## src/rtl/serial_subtractor.sv

```systemverilog
// Bit-serial subtractor: Diff = A - B, LSB first, one bit per clock, Start/Busy/Done handshake.
// Optional signed-overflow flag built only when SERIAL_SUB_SIGNED_OVF_EN is defined.
module serial_subtractor #(
  parameter int WIDTH = 4,
  parameter int CNT_W = $clog2(WIDTH + 1)
) (
  input  logic             Clk,
  input  logic             Rst_n,
  input  logic             Start,
  input  logic [WIDTH-1:0] A,
  input  logic [WIDTH-1:0] B,
  output logic             Busy,
  output logic             Done,
  output logic [WIDTH-1:0] Diff,
  output logic             Borrow,
  output logic             Overflow
);

  typedef enum logic [1:0] {
    S_IDLE  = 2'd0,
    S_SHIFT = 2'd1,
    S_DONE  = 2'd2
  } state_e;

  state_e             state_q, state_d;
  logic [WIDTH-1:0]   a_q, a_d, b_q, b_d, r_q, r_d;
  logic [WIDTH-1:0]   diff_q, diff_d;
  logic [CNT_W-1:0]   cnt_q, cnt_d;
  logic               bor_q, bor_d;
  logic               borrow_q, borrow_d;
  logic               accept_s, last_s, d_bit_s, bor_nxt_s;
  logic [WIDTH-1:0]   r_nxt_s;

  // Full-subtractor cell and handshake qualifiers
  always_comb begin
    d_bit_s   = a_q[0] ^ b_q[0] ^ bor_q;
    bor_nxt_s = (~a_q[0] & b_q[0]) | (~(a_q[0] ^ b_q[0]) & bor_q);
    r_nxt_s   = {d_bit_s, r_q[WIDTH-1:1]};
    accept_s  = Start && ((state_q == S_IDLE) || (state_q == S_DONE));
    last_s    = (state_q == S_SHIFT) && (cnt_q == CNT_W'(WIDTH - 1));
  end

  // State and datapath registers
  always_ff @(posedge Clk or negedge Rst_n) begin
    if (!Rst_n) begin
      state_q  <= S_IDLE;
      a_q      <= '0;
      b_q      <= '0;
      r_q      <= '0;
      cnt_q    <= '0;
      bor_q    <= 1'b0;
      diff_q   <= '0;
      borrow_q <= 1'b0;
    end else begin
      state_q  <= state_d;
      a_q      <= a_d;
      b_q      <= b_d;
      r_q      <= r_d;
      cnt_q    <= cnt_d;
      bor_q    <= bor_d;
      diff_q   <= diff_d;
      borrow_q <= borrow_d;
    end
  end

  // Next-state logic
  always_comb begin
    state_d = state_q;
    case (state_q)
      S_IDLE: begin
        if (Start) state_d = S_SHIFT;
        else       state_d = S_IDLE;
      end
      S_SHIFT: begin
        if (last_s) state_d = S_DONE;
        else        state_d = S_SHIFT;
      end
      S_DONE: begin
        if (Start) state_d = S_SHIFT;
        else       state_d = S_IDLE;
      end
      default: state_d = S_IDLE;
    endcase
  end

  // Datapath next values; results only move on the edge that enters DONE
  always_comb begin
    a_d      = a_q;
    b_d      = b_q;
    r_d      = r_q;
    cnt_d    = cnt_q;
    bor_d    = bor_q;
    diff_d   = diff_q;
    borrow_d = borrow_q;
    if (accept_s) begin
      a_d   = A;
      b_d   = B;
      r_d   = '0;
      cnt_d = '0;
      bor_d = 1'b0;
    end else if (state_q == S_SHIFT) begin
      a_d   = a_q >> 1;
      b_d   = b_q >> 1;
      r_d   = r_nxt_s;
      cnt_d = cnt_q + CNT_W'(1);
      bor_d = bor_nxt_s;
      if (last_s) begin
        diff_d   = r_nxt_s;
        borrow_d = bor_nxt_s;
      end else begin
        diff_d   = diff_q;
        borrow_d = borrow_q;
      end
    end else begin
      a_d = a_q;
    end
  end

  // Handshake outputs decoded from the state register
  always_comb begin
    Busy = 1'b0;
    Done = 1'b0;
    case (state_q)
      S_SHIFT: Busy = 1'b1;
      S_DONE:  Done = 1'b1;
      default: begin
        Busy = 1'b0;
        Done = 1'b0;
      end
    endcase
  end

  assign Diff   = diff_q;
  assign Borrow = borrow_q;

`ifdef SERIAL_SUB_SIGNED_OVF_EN
  logic [1:0] msb_q, msb_d;
  logic       ovf_q, ovf_d;

  // Operand sign capture and overflow flag registers
  always_ff @(posedge Clk or negedge Rst_n) begin
    if (!Rst_n) begin
      msb_q <= 2'b00;
      ovf_q <= 1'b0;
    end else begin
      msb_q <= msb_d;
      ovf_q <= ovf_d;
    end
  end

  // Signed overflow: operand signs differ and result sign differs from minuend
  always_comb begin
    msb_d = msb_q;
    ovf_d = ovf_q;
    if (accept_s) begin
      msb_d = {A[WIDTH-1], B[WIDTH-1]};
    end else if (last_s) begin
      ovf_d = (msb_q[1] != msb_q[0]) && (r_nxt_s[WIDTH-1] != msb_q[1]);
    end else begin
      ovf_d = ovf_q;
    end
  end

  assign Overflow = ovf_q;
`else
  assign Overflow = 1'b0;
`endif

endmodule
```

## config.mk

```make
export PLATFORM = asap7
export DESIGN_NAME = serial_subtractor
export DESIGN_NICKNAME = d
export VERILOG_FILES = /design/src/rtl/serial_subtractor.sv
export SDC_FILE = /design/constraint.sdc
export NUM_CORES = 1
export LEC_CHECK = 0
export ABC_CLOCK_PERIOD_IN_PS = 490
export BUFFER_PORTS_ARGS = -buffer_cell BUFx2_ASAP7_75t_R
export CAP_MARGIN = 30
export CORE_ASPECT_RATIO = 1.2
export CORE_MARGIN = 1.5
export CORE_UTILIZATION = 55
export CORNER = BC
export DETAILED_ROUTE_END_ITERATION = 8
export MAX_ROUTING_LAYER = M5
export PLACE_DENSITY_LB_ADDON = 0.15
export RECOVER_POWER = 100
export REMOVE_ABC_BUFFERS = 1
export SYNTH_ARGS = -nofsm -noshare
export SYNTH_HDL_FRONTEND = slang
export SYNTH_SLANG_ARGS = --single-unit
```

## constraint.sdc

```tcl
# times in ps, capacitances in fF
create_clock -name Clk -period 490 [get_ports Clk]
set_clock_uncertainty 20 [all_clocks]
set_input_delay 147 -clock Clk [delete_from_list [all_inputs] [get_ports Clk]]
set_output_delay 147 -clock Clk [all_outputs]
set_load 1 [all_outputs]
```

-- Word-level counts from Yosys, hierarchy flattened
Cells that the tools add are included.
- flip-flop bits (word level): 23
- word-level logic and storage cells: 42
- input port bits: 11
- output and inout port bits: 8
- bitwise gates (word level): 8
- muxes and demuxes: 15
- $add $sub $neg: 1
- eq/ne operators: 3
- reduce and logical (&&, ||, !) cells: 7
- operator list (kind ; number):
    2-to-1 mux 4 bit ; 6
    2-to-1 mux 3 bit ; 2
    2-to-1 mux 1 bit ; 5
    case mux 2 bit (2 select lines) ; 1
    adder 3 x 1 -> 3 bit (second input constant) ; 1
    == test 3 x 2 -> 1 bit (second input constant) ; 1
    inverter 1 bit ; 3
    AND reduction 3 bit ; 1
    bitwise AND 1 bit ; 2
    == test 2 x 1 -> 1 bit (second input constant) ; 1
    == test 2 bit (second input constant) ; 1
    logical AND 1 bit ; 2
    zero test 2 bit ; 1
    2-to-1 mux 2 bit ; 1
    nonzero test 2 bit ; 1
    OR reduction 2 bit ; 1
    bitwise XOR 1 bit ; 2
    logical OR 1 bit ; 1
    OR 1 bit ; 1

-- Logic depth before layout (Yosys ltp)
Gate-level depths: netlist of run 1.
- depth in word-level cells: 6
- mapped depth: 5
- mapped depth without buffers: 4

-- Worst setup path before layout of run 1
Ideal clock, no wire load.
- path type: register to output
- start point: reg state_q[0]
- end point: out Busy
- slack: 209.0 ps
- cell stages (with the launch flop): 4
- arrival: 114.0 ps
- data required time: 323.0 ps
- path buffers: 0
- path through: DFFASRHQNx1 INVx1 NAND2x1 INVx3
- word-level cells in the longest chain between the ends: 2
- RTL lines (item ; line ; RTL):
    start: declaration ; 25 ; state_e state_q, state_d;
    start signal: assignment ; 55 ; state_q <= state_d;
    == test 2 x 1 -> 1 bit ; 123 ; case (state_q)
    2-to-1 mux 1 bit ; 123 ;
    end: declaration ; 12 ; output logic Busy,
No other way between the ends.

-- Worst setup path in the final report of run 1
Same ends and word-level chain as after synthesis.

==> results of run 1 <==
-- per-layer routing --
layer | vias to the layer above | track usage, %
M7 | - | -
M6 | 0 | -
M5 | 0 | 2.48
M4 | 10 | 1.28
M3 | 61 | 9.69
M2 | 610 | 10.8
M1 | 403 | -
-- placed cells by master, fill, tap and decap left out, drive strengths merged, types with 2 or more instances in the layout --
cell type / count
AND2: 2
AOI21: 5
INV: 20
AO32: 2
OAI22: 3
NAND2: 4
TIEHI: 22
AO21: 6
AND3: 7
BUF: 20
AO221: 3
AO31: 4
AND5: 5
OR3: 4
DFFASRHQN: 22
-- cell type report --
| type | instances | area, sq um | area share (%) |
|---|---|---|---|
| clock buffer | 3 | 0.219 | 1.13 |
| inverter | 20 | 0.977 | 5.04 |
| multi-input combinational | 53 | 6.37 | 32.9 |
| sequential | 22 | 8.34 | 43.0 |
| tap | 42 | 1.22 | 6.32 |
| tie | 23 | 1.01 | 5.19 |
| timing repair buffer | 17 | 1.24 | 6.40 |
-- final timing paths --
check	startpoint	endpoint	cells past startpoint
max in group asynchronous	Rst_n	state_q[0]	1
min in group asynchronous	Rst_n	Diff[1]	1
hold / removal	r_q[3]	r_q[2]	1
setup / recovery	state_q[0]	Busy	4
setup reg to reg	state_q[0]	cnt_q[1]	4
hold reg to reg	r_q[3]	r_q[2]	1
-- stage by stage --
step | util, % | hold slack (ps) | instances | power [W]
2_1_floorplan | - | 17.1 | 118 | 0.000289
3_3_place_gp | 68.0 | 19.4 | 177 | 0.000318
3_5_place_dp | 68.0 | 19.7 | 177 | 0.000321
4_1_cts | 68.8 | 19.8 | 180 | 0.000348
5_1_grt | 68.8 | 20.7 | 180 | 0.000360
6_report | 68.8 | 19.5 | 180 | 0.000347
-- flip-flops by register name, summed over array words and instances, names as in the netlist --
signal,flops
state_q,2
Diff,4
a_q,4
Borrow,1
r_q,3
bor_q,1
b_q,4
cnt_q,3
-- where the power goes --
| group | total [W] | switching (W) | internal [W] |
|---|---|---|---|
| clock network | 0.0000276 | 0.0000191 | 0.00000842 |
| logic | 0.000167 | 0.0000837 | 0.0000829 |
| registers | 0.000153 | 0.0000380 | 0.000115 |
| total | 0.000347 | 0.000141 | 0.000206 |
-- synth_stat cells, drive strengths merged --
library cell and n:
AO21 6, NAND2 4, AND3 7, OAI22 3
BUF 7, AO31 4, OAI21 1, NOR2 1
AO32 2, TIEHI 1, OR3 4, AO221 3
AOI211 1, AND2 2, OA21 1, AND5 5
OA211 1, DFFASRHQN 22, OR5 1, TIELO 1
INV 20, FA 1, AOI21 5, OA31 1
-- worst max-delay path, stage by stage (launching register included) --
cell	delay, ps
DFFASRHQNx1	79
INVx1	54
NAND2x1	47
INVx3	11
BUFx2	16
-- cells by family (layout without fill, tap and decap cells) --
kind of cell | after synthesis | after routing | synth area share, %
compound gates | 28 | 28 | 23.7
fa+ha+maj | 1 | 1 | 1.24
buf+inv | 27 | 40 | 10.0
flops | 22 | 22 | 50.7
other cells | 2 | 23 | 0.532
simple gates | 24 | 24 | 13.8
==> metrics, run 1 <==
status=completed; arrival time worst endpoint=246 ps; router iterations before antenna repair=3; Slew @ Worst Pin=103 ps; Pins Over Slew Limit=0; Post-Synthesis Cell Area=16.4 sq um; total grt overflow=0; drt drc=0; P per Cell Area=17900 nW/um^2; sequential area share after synthesis=50.7%; routed vias/inst=~6; Post-DRT Antenna Nets=0; Max Cap Viol=0; Leak=7.39 nW; Total Wirelength=280 um; Area contributors post-synth=DFFASRHQNx1 (51%), AO31x2 (5.7%), INVx1 (4.8%); postcts setup bufs=0; Antenna diodes=0; CTS sink count=22; Synth Instances=104; syn_area_per_cell=0.158 sq um; hold-fix buffers at CTS=0; final worst setup slack=between 70 and 80 ps; WS Path Type=reg -> out; Synthesis Warnings=1; I/O pin cnt=19; top sig layer=M5; Worst-Skew Late Latency=35 ps; placed inst area=19.2 sq um; Clock Path Buffers=2; post-synth top area cell=DFFASRHQNx1; Post-Place Worst Slack=122 ps; DP HPWL=214 um; Final Hold Fails=0; Initial Util=58.4%; fraction of layout cells with a size suffix above 1=23.2%; root buffer cell=BUFx2; Max rail drop VDD=roughly 8 mV; vias post-DR=1084; crit share post-route=84.2%; routability cong.=approximately 0.53; H-tree depth=1; vias in the first global route=1015; WL M3=between 100 and 150 um; Avg WL per Cell=1.56 um; Critical Path RT=323 ps; TritonCTS clock tree=built; wire length on M4=19 um; Die Width=7.99 um; RSZ-0062 raised after global routing=no; largest net degree at the start of global routing=23; Row Count=21; crit end category=output port; first-pass GRT wire length=461 um; setup TNS=0 ps; core box area=approximately 28 sq um; # setup viols final=0; fill cell count=175; clk slew on worst S/H paths=around 26 ps; Layout Nets=around 150; Die H=8.99 um; die area=71.8 sq um; CTS buffer count=3; Synth top area share=50.7%; Slew headroom=between 60% and 70%; fmax=around 2400 MHz; r2r setup slk=~250 ps; CP max FO=16; Final Instance Area=between 15 and 20 sq um; Port-buffer cells=17; total track usage=6.46%; FF+latch count, synth=22; wl on M2=111 um; hold crit path type=reg -> reg; synth unique cells=29; Area Overhead vs Synth=17.8%; post-cts resize count=0; fin crit period=between 400 and 500 ps; Setup crit start kind=flop; Starting DRT DRC Count=68
(Power assumes the default switching activity.)
==> run 2: changes to the inputs <==
ABC_AREA = 1   (was default)
ABC_CLOCK_PERIOD_IN_PS = 420   (was 490)
clock period = 420 ps   (was 490 ps; I/O delays follow)
==> run 2 against run 1 <==
First-iteration DRC count decreased by 78%; via count fell by 5.5%; sequential power is essentially flat; die area grew 3.3%; critical path depth shrank 2; sequential cell count did not move; synthesized cell count increased by 14%; global-route usage fell by 0.62 points; worst setup slack improved by 17 ps; hold slack better by 2.4 ps; critical path type unchanged; critical endpoint unchanged.
==> metrics, run 2 <==
status=completed; crit path buf inv count=1; postcts setup bufs=0; RSZ-0062 raised after global routing=no; final worst setup slack=94.3 ps; Layout Nets=168; fmax=between 3000 and 4000 MHz; Post-synth top cells=INVx1 (26), DFFASRHQNx1 (22), OAI21x1 (14), NAND2x1 (10), NOR2x1 (9); delay of the slowest critical-path stage=about 65 ps; core box area=30.2 sq um; Avg WL per Cell=between 1 and 1.5 um; total track usage=5.84%; Leak=7.99 nW; arrival time worst endpoint=180 ps; fraction of layout cells with a size suffix above 1=20.6%; I/O pin cnt=19; wire length on M4=14 um; Slew @ Worst Pin=roughly 120 ps; post-synth top area cell=DFFASRHQNx1; setup TNS=0 ps; Post-DRT Antenna Nets=0; Starting DRT DRC Count=15; Die H=9.14 um; Port-buffer cells=17; hold crit path type=reg -> reg; DP HPWL=205 um; Initial Util=57.4%; routability cong.=0.517; CP max-delay cell=DFFASRHQNx1; layer with the highest usage=M2; hold slack final=22.0 ps; router iterations before antenna repair=3; Antenna diodes=0; total grt overflow=0; Synth Instances=119; Crit path depth=2; commonest cells after routing, fill and taps aside=INVx1 (26), DFFASRHQNx1 (22), TIEHIx1 (22); TritonCTS clock tree=built; vias post-DR=approximately 1.0k; die area=~74 sq um; clk slew on worst S/H paths=28 ps; largest net degree at the start of global routing=23; top_reg_cell synth=DFFASRHQNx1; Pins Over Slew Limit=0; Synth top area share=48.2%; Setup crit start kind=flop; crit share post-route=77.6%; worst-path cell chain=NOR2x1 > BUFx2; Max Cap Viol=0; CP max FO=11; P per Cell Area=20600 nW/um^2; syn_area_per_cell=0.145 sq um; critical path's top delay family=flip-flops; top-count cell post-synth=INVx1; Post-Place Worst Slack=about 130 ps; crit end category=output port; CTS buffer count=3; Clock Path Buffers=2; Area contributors post-synth=DFFASRHQNx1 (48%), OAI21x1 (9.4%), INVx1 (6.6%); Area Overhead vs Synth=15.5%; hold-fix buffers at CTS=0; WS Path Type=reg -> out; vias in the first global route=1012; Synthesis Warnings=1; sequential area share after synthesis=approximately 48%; Post-Synthesis Cell Area=between 15 and 20 sq um; CTS sink count=22; Max rail drop VDD=8.07 mV; GRT M2 Usage=9.35%; Die Width=8.12 um; most common cell after layout, fill and taps aside=INVx1; root buffer cell=BUFx2; M3 GRT Util=between 8 and 9%; synth unique cells=21; Worst-Skew Late Latency=35 ps; fin crit period=326 ps; M4 GRT Util=1.20%; Critical Path RT=around 270 ps; drt drc=0; Post-synth ARST share=100%; post-cts resize count=0; first-pass GRT wire length=428 um; Row Count=22; wl on M2=100 um; # setup viols final=0; routed vias/inst=approximately 5; FF-to-FF path depth=3; Slew headroom=63.2%; Final Hold Fails=0; WL M3=around 130 um; FF+latch count, synth=22; Total Power=0.000411 W; H-tree depth=1; Total Wirelength=roughly 260 um; cell depth of the worst hold path=1
run 2: cell type report:
type / count / area, sq um
Sequential cell: 22 / 8.34
Tap cell: 44 / 1.28
Inverter: 26 / 1.14
Tie cell: 23 / 1.01
Timing Repair Buffer: 17 / 1.24
Clock buffer: 3 / 0.219
Fill cell: 166 / 10.2
Multi-Input combinational cell: 63 / 6.68
Clock inverter: 1 / 0.0729
run 2: cell families (layout without fill, tap and decap cells):
kind of cell | Yosys count | in the layout | synth area share (%)
fa+ha+maj | 1 | 1 | 1.18
other cells | 2 | 23 | 0.506
simple gates | 32 | 32 | 18.9
flops | 22 | 22 | 48.2
compound gates | 30 | 30 | 19.7
buf+inv | 32 | 47 | 11.5
run 2: final timing paths:
kind / end / slack, ps / startpoint
min in group asynchronous: Diff[0] / 75 / Rst_n
max in group asynchronous: a_q[3] / 288 / Rst_n
worst max register to register: cnt_q[1] / 169 / state_q[0]
worst max-delay path: Busy / 94 / state_q[0]
worst min register to register: Diff[1] / 22 / r_q[2]
worst min-delay path: Diff[1] / 22 / r_q[2]
run 2: metrics by stage:
stage / instances / util, % / instance area [sq um]
5_1_grt: 199 / 66.2 / 20.0
2_1_floorplan: 134 / - / 17.4
6_report: 199 / 66.2 / 20.0
4_1_cts: 199 / 66.9 / 20.2
3_3_place_gp: 195 / 66.0 / 19.9
3_5_place_dp: 195 / 66.0 / 19.9
run 2: layer usage:
| metal | vias up | part of all wire, % |
|---|---|---|
| M4 | 13 | 5.4 |
| M2 | 558 | 38 |
| M5 | 0 | 5.4 |
| M7 | - | 0 |
| M6 | 0 | 0 |
| M1 | 409 | - |
| M3 | 44 | 50 |
run 2: worst register-to-register path: cells and delay by family (launching register included):
| family | cells | stage delay (ps) |
|---|---|---|
| flip-flops | 1 | 65 |
| AO/OA/AOI/OAI | 1 | 38 |
| AND/OR/NAND/NOR | 2 | 119 |
run 2: power breakdown:
| part | leakage (nW) | switching, W | internal, W |
|---|---|---|---|
| combinational | 5.33 | 0.000137 | 0.0000835 |
| sequential | 2.48 | 0.0000262 | 0.000127 |
| clock | 0.179 | 0.0000249 | 0.0000111 |
| total | 7.99 | 0.000188 | 0.000222 |
==> run 3: changes to the inputs <==
ABC_CLOCK_PERIOD_IN_PS = 298   (was 420)
CORE_UTILIZATION = 51   (was 55)
clock period = 298 ps   (was 420 ps; I/O delays follow)
==> run 3 against run 2 <==
Sequential share of layout area is 0.45 points lower; clock power rose by 43%; via count is 2.7% higher; highest routed layer unchanged; largest power group unchanged; utilization decreased by 4.8 points; worst setup slack worse by 55 ps.
==> metrics, run 3 (synthesized netlist as in run 2, its figures left out) <==
vias post-DR=approximately 1.1k; hold-fix buffers at CTS=0; core box area=32.9 sq um; Setup crit start kind=flop; clk slew on worst S/H paths=slightly below 30 ps; Row Count=23; Avg WL per Cell=1.33 um; Starting DRT DRC Count=between 40 and 50; wire length on M4=approximately 22 um; root buffer cell=BUFx2; Multi-input gate area=6.77 sq um; Max Cap Viol=0; DP HPWL=213 um; Layout Cells excl Fill=202; RSZ-0062 raised after global routing=no; Total Wirelength=268 um; Layout Nets=169; FF-to-FF path depth=4; worst-path cell chain=INVx1 > NOR2x1 > BUFx2; reg2reg start=state_q[0]; TritonCTS clock tree=built; R2R Path End=cnt_q[1]; postcts setup bufs=0; cell depth of the worst hold path=1; Final Hold Fails=0; die area=78.0 sq um; vias in the first global route=996; first-pass GRT wire length=448 um; hold_sp=r_q[3]; router iterations before antenna repair=3; CP max-delay cell=DFFASRHQNx1; Slew @ Worst Pin=106 ps; CTS buffer count=3; post-cts resize count=0; most common cell after layout, fill and taps aside=INVx1; r2r setup slk=57 ps; Die H=9.38 um; fmax=3870 MHz; placed inst area=20.0 sq um; setup TNS=0 ps; crit share post-route=86.8%; crit path buf inv count=2; WS Path Type=reg -> out; hold endpoint=Diff[2]; Pins Over Slew Limit=0; Slew headroom=67.0%; crit end category=output port; fraction of layout cells with a size suffix above 1=about a fifth; delay of the slowest critical-path stage=67 ps; CTS sink count=22; Final Instance Area=between 20 and 25 sq um; arrival time worst endpoint=149 ps; Critical Path RT=189 ps; hold slack final=22.7 ps; Port-buffer cells=17; total grt overflow=0; fin crit period=259 ps; commonest cells after routing, fill and taps aside=INVx1 (26), DFFASRHQNx1 (22), TIEHIx1 (22); fill cell count=191; hold crit path type=reg -> reg; WL M3=132 um; P per Cell Area=28900 nW/um^2; Reg area=between 8 and 9 sq um; # setup viols final=0; Initial Util=52.6%; Total Power=roughly 0.0006 W; Leak=8.17 nW; total track usage=5.83%; Antenna diodes=0; critical path's top delay family=flip-flops; Area Overhead vs Synth=16.8%; Worst-Skew Late Latency=around 35 ps; largest net degree at the start of global routing=23; status=completed; Clock Path Buffers=2; Inst Count DP=198; drt drc=0; wl on M2=101 um; CP max FO=9; routability cong.=between 0.5 and 0.6; Post-DRT Antenna Nets=0; I/O pin cnt=19; Die Width=8.32 um; H-tree depth=1; Max rail drop VDD=14.0 mV; routed vias/inst=5.21
==> run 3: cell count changes in the layout (fill, tap and decap cells not counted), sizes merged <==
cell	change
BUF	+1
==> run 3: power breakdown <==
part           total (W)  leakage [nW]  switching, W  internal, W
logic           0.000315          5.51      0.000194     0.000122
registers       0.000217          2.48     0.0000377     0.000180
clock network  0.0000515         0.179     0.0000358    0.0000157
total           0.000584          8.17      0.000267     0.000317
==> run 3: final cells by class <==
cell class              instances  share of cell area (%)
multi-input cells              63                    33.5
tie cells                      23                    4.98
clock buffers                   3                    1.08
well taps                      46                    6.64
repair buffers                 18                    6.50
inverters                      26                    5.63
flip-flops and latches         22                    41.3
clock inverters                 1                   0.361
==> run 3: through the flow <==
stage,utilization (%),setup WS (ps)
3_5_place_dp,61.0,76.5
6_report,61.4,39.3
2_1_floorplan,-,80.0
4_1_cts,61.8,38.8
5_1_grt,61.4,34.0
3_3_place_gp,61.0,78.5
==> run 3: worst max path at each step <==
stage	start	to	slack (ps)	cells after the start
final	state_q[0]	Done	39	3
after global routing	state_q[0]	Done	34	3
after detailed placement	Start	cnt_q[0]	76	4
after CTS	state_q[0]	Done	39	3
after floorplan	state_q[0]	Busy	80	1
after global placement	Start	cnt_q[0]	79	4
==> run 3: metal layers <==
metal,global-route usage [%],share of wire (%),vias to the layer above
M7,-,0,-
M6,-,0,0
M5,1.85,4.1,0
M4,1.66,8.2,12
M3,8.53,49,51
M2,9.90,38,578
M1,-,-,411
==> run 3: worst register-to-register path: stages (launching register included) <==
cell and delay (ps):
DFFASRHQNx1 67, NOR2x1 21, BUFx2 31, NOR2x1 60, OA21x2 32
